## src/rtl/decoder_3to8.sv

```systemverilog
// Registered 3-to-8 line decoder with G1/G2 dual enable (74x138 behaviour).
// Produces a one-cold, active-low select one clock after the code is sampled.
`timescale 1ns/1ps
module decoder_3to8 #(
  parameter int IN_W = 3,
  parameter logic [(2**IN_W)-1:0] OUT_RESET = {(2**IN_W){1'b1}}
) (
  input  logic                   iClk,
  input  logic                   iRst_n,
  input  logic [IN_W-1:0]        iData,
  input  logic [1:0]             iEna,
  output logic [(2**IN_W)-1:0]   oData,
  output logic                   oValid
);

  localparam int OUT_W = 2**IN_W;

  logic             en_s;
  logic [OUT_W-1:0] data_d;
  logic [OUT_W-1:0] data_q;
  logic             valid_d;
  logic             valid_q;

  // One-cold decode: only the bit whose index equals the code is driven low.
  function automatic logic [OUT_W-1:0] decode_one_cold(input logic [IN_W-1:0] code);
    logic [OUT_W-1:0] sel;
    sel = {OUT_W{1'b1}};
    for (int k = 0; k < OUT_W; k++) begin
      if (code == IN_W'(k)) begin
        sel[k] = 1'b0;
      end else begin
        sel[k] = 1'b1;
      end
    end
    return sel;
  endfunction

  // Next-state select and valid from the enable pair (G1 high, G2 low).
  always_comb begin
    en_s    = iEna[1] & ~iEna[0];
    data_d  = OUT_RESET;
    valid_d = 1'b0;
    if (en_s) begin
      data_d  = decode_one_cold(iData);
      valid_d = 1'b1;
    end else begin
      data_d  = OUT_RESET;
      valid_d = 1'b0;
    end
  end

  // Output register; reset clears the select immediately, without a clock.
  always_ff @(posedge iClk or negedge iRst_n) begin
    if (!iRst_n) begin
      data_q  <= OUT_RESET;
      valid_q <= 1'b0;
    end else begin
      data_q  <= data_d;
      valid_q <= valid_d;
    end
  end

  assign oData  = data_q;
  assign oValid = valid_q;

endmodule

```

## config.mk

```make
export PLATFORM = asap7
export DESIGN_NAME = decoder_3to8
export DESIGN_NICKNAME = d
export VERILOG_FILES = /design/src/rtl/decoder_3to8.sv
export SDC_FILE = /design/constraint.sdc
export NUM_CORES = 1
export LEC_CHECK = 0
export CORE_AREA = 0.5 0.5 4.6 4.8
export CORNER = BC
export CTS_CLUSTER_DIAMETER = 50
export DETAILED_ROUTE_END_ITERATION = 8
export DIE_AREA = 0 0 5.1 5.3
export DONT_BUFFER_PORTS = 1
export HOLD_SLACK_MARGIN = 6.0
export MAX_ROUTING_LAYER = M5
export PLACE_DENSITY = 0.58
export SLEW_MARGIN = 20
export SYNTH_ARGS = -nofsm -noshare
export SYNTH_HDL_FRONTEND = slang
export SYNTH_SLANG_ARGS = --single-unit
```

## constraint.sdc

```tcl
# times in ps, capacitances in fF
create_clock -name iClk -period 80 [get_ports iClk]
set_input_delay 0 -clock iClk [delete_from_list [all_inputs] [get_ports iClk]]
set_output_delay 0 -clock iClk [all_outputs]
set_load 2 [all_outputs]
```

==> results.cfg, run 1 <==
[logic_synthesis]
syn_inst = 34
yosys_warnings = 1
ys_seq_elements = 9
ys_types = 9
syn_area_per_cell_um2 = 0.156
yosysSeqAreaShare_pct = 64.5
syn-cell-area_um2 = 5.29

[worst_setup_path]
slowest_delay_ps = 40
cp.arrival_ps = 81
crit_buf_inv = 1
path_class = register to primary output
cp_top_family = flip-flops
cp_slowest_cell = DFFASRHQNx1
cp_max_fo = 1
critPathLaunchType = register
cp-end-kind = primary output
worst-path-stages = 1
crit_path_cell_trace = INVx1
critical_path_required_ps = 80

[drt]
m4WireLength_um = 6
ant_nets = 0
drt-vias-per-instance = 4.28
wl_per_cell_um = 0.887
drt-total-wl_um = 86
drtIter0Drc = 1
drc = 0
wl_m3_um = 43
dr.pass1.iters = 2
wl_m2_um = 28
vias = 415

[floorplanning]
core.rowCount = 15
die_x_um = 5.10
ios = 16
start_util_pct = 32.3
dieHeight_um = 5.30
core_area_um2 = 16.4
die-area_um2 = 27.0

[global_routing]
grt_first_pass_wirelength_um = 163
gr-usage-all-layers_pct = 6.79
grt_max_degree = 10
grt_remaining_overflow = 0
grt_pass1_vias = 426

[cts]
cts_max_level = 1
post-cts-setup-buffers = 0
root_buffer = BUFx2
cts_tree = built
clock_path_buffers = 2
clk_pin_slew_ps = 13
cts-buffers-inserted = 3
clock-sinks = 9

[power_and_ir_drop]
clkPwrFrac_pct = 39.3
seqPwrFrac_pct = 46.5
total_power_uw = 319
p_comb_share_pct = 14.2
power_density_nw_per_um2 = 38600
p_int_uw = 233
power.share.switching_pct = 26.9
power_leakage_nw = 3.72
power.switching_uw = 85.8
vdd_drop_max_uv = 7750

[timing]
hold_violations = 0
fin_ws_ps = -0.501
worst_slew_pin_slew_ps = 38.4
period_share_pct = 101
post-route-min-period_ps = 80.5
setup_tns_ps = -0.501
grt_setup_unrepaired = yes
setup_viol = 1
max_freq_ghz = 12.4
slew_viol_final = 0
maxSlewHeadroom_pct = 88.0

[placed_design]
post-place-ws_ps = 31.1
placed_cells = 71
port_buffers = 0
gp_congestion = 0.525
place_area_um2 = 6.37
place.detailed.hpwl_um = 54.9

[cells_and_area]
multi_input_area_um2 = 1.11
fillers = 99
n_antenna_cell = 0
fin_area_um2 = 8.27
seq_area_um2 = 3.41
drive_above_1_share_pct = 43.3
nNetsFinal = 75
area_growth_pct = 56.2
layout.cells.non_filler = 97

[hold_path]
hp-class = input port to register
whs_path_depth = 4
holdPathEnd = oValid$_DFF_PN0_
min_from = iEna[0]

[run]
cap_viol_max_count = 0

[status]
outcome = finished, violations left
violations = negative setup slack
registers in the layout, summed over array words and instances (netlist names):
name,cells
oData,8
oValid,1
cell type report:
cell class | count | share of cell area (%)
Inverter | 13 | 7.05
Sequential cell | 9 | 41.3
Tap cell | 30 | 10.6
Tie cell | 9 | 4.76
Timing Repair Buffer | 22 | 19.4
Multi-Input combinational cell | 10 | 13.4
Clock buffer | 4 | 3.53
how the worst max path moves through the flow:
| stage | slack, ps | endpoint | from |
|---|---|---|---|
| 6_report | -0.5 | oData[3] | oData[3]$_DFF_PN1_ |
| 5_1_grt | -3 | oData[6] | oData[6]$_DFF_PN1_ |
| 4_1_cts | -1 | oData[5] | oData[5]$_DFF_PN1_ |
| 3_5_place_dp | 31 | oData[2]$_DFF_PN1_ | iEna[1] |
| 3_3_place_gp | 31 | oData[4]$_DFF_PN1_ | iEna[1] |
| 2_1_floorplan | 30 | oData[0]$_DFF_PN1_ | iEna[0] |
through the flow:
step	utilization (%)	hold slack [ps]
after floorplan	-	-25.8
final	50.4	7.61
after detailed placement	38.8	-24.2
after global routing	50.4	7.63
after CTS	50.4	7.43
after global placement	38.8	-24.3
what timing repair did:
| action | 4_1_cts | 5_1_grt |
|---|---|---|
| cloned | 0 | 0 |
| gates resized for setup | 0 | 0 |
| hold buffers | 22 | 0 |
| setup endpoints to repair | 3 | 9 |
| endpoints found under the hold margin | 18 | 0 |
power groups by stage:
stage               sequential [mW]  clock, mW  combinational (mW)
global route                  0.148      0.133              0.0480
global placement              0.152          0              0.0155
floorplan                     0.152          0              0.0191
CTS                           0.148      0.126              0.0447
finish                        0.148      0.125              0.0452
detailed placement            0.152          0              0.0156
synthesized netlist by cell type:
cell	number	area share, %
OR4x2	2	4.4
OR5x1	6	13
INVx1	12	9.9
BUFx6f	1	2.8
TIEHIx1	1	0.83
NOR2x1	1	1.7
NAND2x1	1	1.7
INVx2	1	1.1
DFFASRHQNx1	9	64
placed cells by master, fill, tap and decap left out, drive strengths merged:
cell and count:
DFFASRHQN 9, BUF 26, NAND2 1, NOR2 1, OR4 2, OR5 6, TIEHI 9, INV 13
cells by family (layout without fill, tap and decap cells):
| logic type | count (synthesis) | count (layout) | synth area share [%] |
|---|---|---|---|
| buffers and inverters | 14 | 39 | 13.8 |
| and+or+nand+nor | 10 | 10 | 20.9 |
| DFF | 9 | 9 | 64.5 |
| other | 1 | 9 | 0.826 |
layer usage:
layer  vias to the layer above  share of wire, %  track usage, %
M6                           0                 0               -
M3                          24                50            9.55
M5                           0               8.1            4.16
M7                           -                 0               -
M4                           9               7.0            1.77
M1                         165                 -               -
M2                         217                33            10.4
Power figures use the tool's default switching activity.
==> run 2, diff against run 1 <==
--- a/config.mk
+++ b/config.mk
@@ -13,7 +13,6 @@
 export DONT_BUFFER_PORTS = 1
 export HOLD_SLACK_MARGIN = 6.0
 export MAX_ROUTING_LAYER = M5
-export PLACE_DENSITY = 0.58
 export SLEW_MARGIN = 20
 export SYNTH_ARGS = -nofsm -noshare
 export SYNTH_HDL_FRONTEND = slang
==> constraint.sdc (replaced) <==
# times in ps, capacitances in fF
create_clock -name iClk -period 86 [get_ports iClk]
set_input_delay 0 -clock iClk [delete_from_list [all_inputs] [get_ports iClk]]
set_output_delay 0 -clock iClk [all_outputs]
set_load 2 [all_outputs]
==> run 2 against run 1 <==
  * The flow now finishes without violations
  * Worst setup slack gained 6.2 ps
  * Clock power grew 46%
  * Design area grew 1.9%
  * Cell count is the same
  * Sequential cell count is the same
  * Count of clock-buffer cells in the layout is the same
  * Combinational power shrank 5.8%
  * Sequential share of layout area shrank 0.79 points
  * Critical path depth is the same
  * Highest routed layer unchanged
  * Via count shrank 0.48%
  * Worst hold slack gained 0.43 ps
  * Sequential power shrank 7%
  * Largest power group is now the clock network
==> results.cfg, run 2 (synthesis gave the netlist of run 1 again) <==
[worst_setup_path]
cp_top_family = flip-flops
critPathLaunchType = register
cp.arrival_ps = 80
crit_path_cell_trace = INVx1
crit_buf_inv = 1
cp-end-kind = primary output
critical_path_required_ps = 86
cp_max_fo = 1
path_class = register to primary output
slowest_delay_ps = 40
cp_slowest_cell = DFFASRHQNx1

[cts]
post-cts-setup-buffers = 0
clk_pin_slew_ps = 14
clock_path_buffers = 2
root_buffer = BUFx2
cts-buffers-inserted = 3
clock-sinks = 9
cts_tree = built
cts_max_level = 1

[run]
cap_viol_max_count = 0

[drt]
vias = 413
drt-total-wl_um = 94
drt-vias-per-instance = 4.26
wl_per_cell_um = 0.969
drc = 0
dr.pass1.iters = 2
drtIter0Drc = 1
ant_nets = 0

[timing]
hold_violations = 0
grt_setup_unrepaired = no
max_freq_ghz = 12.5
worst_slew_pin_slew_ps = 38.2
post-route-min-period_ps = 80.3
period_share_pct = 93.3
setup_viol = 0
slew_viol_final = 0
setup_tns_ps = 0
maxSlewHeadroom_pct = 88.1

[floorplanning]
core.rowCount = 15
core_area_um2 = 16.4
dieHeight_um = 5.30
die_x_um = 5.10
die-area_um2 = 27.0
ios = 16
start_util_pct = 32.3

[power_and_ir_drop]
power_leakage_nw = 3.91
power_density_nw_per_um2 = 43000
vdd_drop_max_uv = 15600
total_power_uw = 362

[cells_and_area]
largest_reg_flops = 8
n_antenna_cell = 0
fillers = 93
drive_above_1_share_pct = 43.3
mostFrequentLayoutCell = BUFx2
final_cell_mix = BUFx2 (25), INVx1 (12), DFFASRHQNx1 (9), TIEHIx1 (9), OR5x1 (6)
area_growth_pct = 59.2
nNetsFinal = 75

[global_routing]
grt_first_pass_wirelength_um = 151
grt_remaining_overflow = 0
grt_pass1_vias = 409
grt_max_degree = 10
gr-usage-all-layers_pct = 6.47

[hold_path]
whs_path_depth = 4
hp-class = input port to register
min_from = iEna[0]
holdPathEnd = oValid$_DFF_PN0_

[placed_design]
gp_congestion = 0.469
port_buffers = 0
place.detailed.hpwl_um = 59.9

[status]
outcome = finished, final reports clean
run 2: changes by cell type in the layout (fill, tap and decap cells not counted):
cell	change
BUFx12	+1
BUFx2	-1
run 2: what timing repair did:
item	CTS	global route
resized for setup	0	0
hold endpoints to repair	18	0
hold buffers	22	0
run 2: layout make-up:
class | count | area (µm²) | share of cell area [%]
inverter | 13 | 0.583 | 6.92
tie | 9 | 0.394 | 4.67
clock buffer | 4 | 0.452 | 5.36
tap | 30 | 0.875 | 10.4
sequential | 9 | 3.41 | 40.5
multi-input combinational | 10 | 1.11 | 13.1
timing repair buffer | 22 | 1.60 | 19.0
run 2: power by group:
group | total, mW | internal (mW) | switching (mW)
logic | 0.0426 | 0.0181 | 0.0245
clock network | 0.182 | 0.124 | 0.0575
registers | 0.138 | 0.137 | 0.000925
total | 0.362 | 0.280 | 0.0829
run 2: stage by stage:
stage               util [%]  area (µm²)  instances  hold slack [ps]  setup WS (ps)
finish                  51.4        8.43         97             8.04           5.74
global route            51.4        8.43         97             8.64           1.14
CTS                     51.4        8.43         97             7.54           4.33
detailed placement      38.8        6.37         71            -24.5           35.1
global placement        38.8        6.37         71            -24.4           37.2
floorplan                  -        5.64         42            -25.8           36.5
run 2: worst max path at each step:
stage / endpoint / start / cells after the start
floorplan: oData[0]$_DFF_PN1_ / iEna[0] / 2
detailed placement: oData[3]$_DFF_PN1_ / iEna[1] / 2
finish: oData[3] / oData[3]$_DFF_PN1_ / 1
CTS: oData[3] / oData[3]$_DFF_PN1_ / 1
global route: oData[3] / oData[3]$_DFF_PN1_ / 1
global placement: oData[5]$_DFF_PN1_ / iEna[1] / 2
run 2: metal layers:
layer	track usage [%]	wire (µm)
M7	-	0
M6	-	0
M5	5.16	11
M4	1.24	10
M3	9.67	45
M2	8.38	27
==> run 3, diff against run 2 <==
--- a/config.mk
+++ b/config.mk
@@ -5,6 +5,7 @@
 export SDC_FILE = /design/constraint.sdc
 export NUM_CORES = 1
 export LEC_CHECK = 0
+export ABC_AREA = 1
 export CORE_AREA = 0.5 0.5 4.6 4.8
 export CORNER = BC
 export CTS_CLUSTER_DIAMETER = 50
==> run 3 against run 2 <==
  * Utilization rose by 5.7 points
  * Sequential power hardly changed
  * Cell count is 9.3% higher
  * Worst hold slack better by 0.59 ps
  * Largest cell class unchanged
  * Critical endpoint is now oData[1]
==> results.cfg, run 3 <==
[drt]
dr.pass1.iters = 2
wl_per_cell_um = 0.726
vias = 389
ant_nets = 0
wl_m2_um = 23
drtIter0Drc = 2
wl_m3_um = 43
drc = 0
drt-vias-per-instance = 3.67
drt-total-wl_um = 77
m4WireLength_um = 5
top_layer = M5

[cts]
cts-buffers-inserted = 3
clock-sinks = 9
cts_tree = built
clock_path_buffers = 2
clk_pin_slew_ps = 12
root_buffer = BUFx2
cts_max_level = 1

[timing]
grt_setup_unrepaired = no
slew_viol_final = 0
hold_violations = 0
max_freq_ghz = 12.7
maxSlewHeadroom_pct = 88.3
setup_viol = 0
period_share_pct = 91.7
worst_slew_pin_slew_ps = 37.3
setup_tns_ps = 0
fin_ws_ps = 7.11
post-route-min-period_ps = 78.9

[global_routing]
gr-usage-all-layers_pct = 5.78
grt_first_pass_wirelength_um = 144
grt_max_degree = 10
grt_remaining_overflow = 0
grt_pass1_vias = 420

[placed_design]
post-place-ws_ps = 38.3
placed_cells = 74
port_buffers = 0
gp_congestion = 0.491
place.detailed.hpwl_um = 54.8

[floorplanning]
start_util_pct = 36.3
ios = 16
core.rowCount = 15
core_area_um2 = 16.4
dieHeight_um = 5.30
die_x_um = 5.10
die-area_um2 = 27.0

[logic_synthesis]
syn_inst = 37
syn-cell-area_um2 = 5.95
syn_area_per_cell_um2 = 0.161
ys_async_sr_fraction_pct = 100
yosysTopAreaCell = DFFASRHQNx1
ys_seq_elements = 9
yosysMostFrequentCell = INVx1
ys_top_cells_by_area = DFFASRHQNx1 (57%), NAND3x1 (11%), INVx1 (8.1%)
ys_types = 11
yosysSeqAreaShare_pct = 57.4
synthFlopType = DFFASRHQNx1
synth_top_area_share_pct = 57.4
synth.top_cells.by_count = INVx1 (11), DFFASRHQNx1 (9), NAND2x1 (4), NAND3x1 (4), NOR2x1 (3)
yosys_warnings = 1

[worst_setup_path]
cp_slowest_cell = DFFASRHQNx1
critical_path_required_ps = 86
slowest_delay_ps = 39
cp.arrival_ps = 79
critPathLaunchType = register
cp-end-kind = primary output
crit_path_cell_trace = INVx1
cp_top_family = flip-flops
cp_max_fo = 1
startpoint = oData[1]$_DFF_PN1_
crit_buf_inv = 1
path_class = register to primary output

[cells_and_area]
final_cell_mix = BUFx2 (32), INVx1 (11), DFFASRHQNx1 (9), TIEHIx1 (9)
area_growth_pct = 57.3
largest_reg_flops = 8
drive_above_1_share_pct = 47.4
layout.cells.non_filler = 106
n_antenna_cell = 0
mostFrequentLayoutCell = BUFx2
nNetsFinal = 84

[hold_path]
min_from = iData[1]
hp-class = input port to register

[power_and_ir_drop]
power_leakage_nw = 4.44
power_density_nw_per_um2 = 32800
vdd_drop_max_uv = 8140
total_power_uw = 307

[status]
outcome = finished, final reports clean

[run]
cap_viol_max_count = 0
-- run 3: metrics by stage --
stage,util (%),instance area (µm²),hold WS [ps]
after CTS,57.1,9.36,8.05
after global routing,57.1,9.36,10.2
after detailed placement,42.8,7.03,-24.8
after floorplan,-,6.30,-25.8
final,57.1,9.36,8.63
after global placement,42.8,7.03,-24.6
-- run 3: layer usage --
| layer | up-vias | GRT usage [%] |
|---|---|---|
| M5 | 0 | 3.33 |
| M1 | 169 | - |
| M7 | - | - |
| M6 | 0 | - |
| M2 | 194 | 8.08 |
| M4 | 6 | 0.708 |
| M3 | 20 | 9.42 |
-- run 3: timing repair --
item | CTS | global route
hold buffers | 28 | 0
resized for setup | 0 | 0
hold endpoints to repair | 18 | 0
setup buffers | 0 | 0
setup endpoints to repair | 0 | 0
-- run 3: layout make-up --
cell class	instances	area, µm²
Timing Repair Buffer	28	2.04
Tie cell	9	0.394
Clock buffer	4	0.292
Multi-Input combinational cell	14	1.78
Inverter	12	0.569
Fill cell	96	7.04
Sequential cell	9	3.41
Tap cell	30	0.875
-- run 3: cell families after synthesis --
logic type	share of synthesized area [%]
flip-flops	57.4
AND/OR/NAND/NOR	29.9
buffers and inverters	12.0
other	0.735
-- run 3: path summary, 6_finish.rpt --
| kind | to | slack, ps | cells after the start |
|---|---|---|---|
| setup / recovery | oData[1] | 7 | 1 |
| hold / removal | oData[2]$_DFF_PN1_ | 9 | 5 |
| max in group asynchronous | oData[4]$_DFF_PN1_ | 43 | 5 |
| min in group asynchronous | oValid$_DFF_PN0_ | 18 | 5 |
-- run 3: power by group --
part           internal (mW)  switching, mW
combinational         0.0242         0.0320
clock                 0.0615         0.0514
sequential             0.137       0.000878
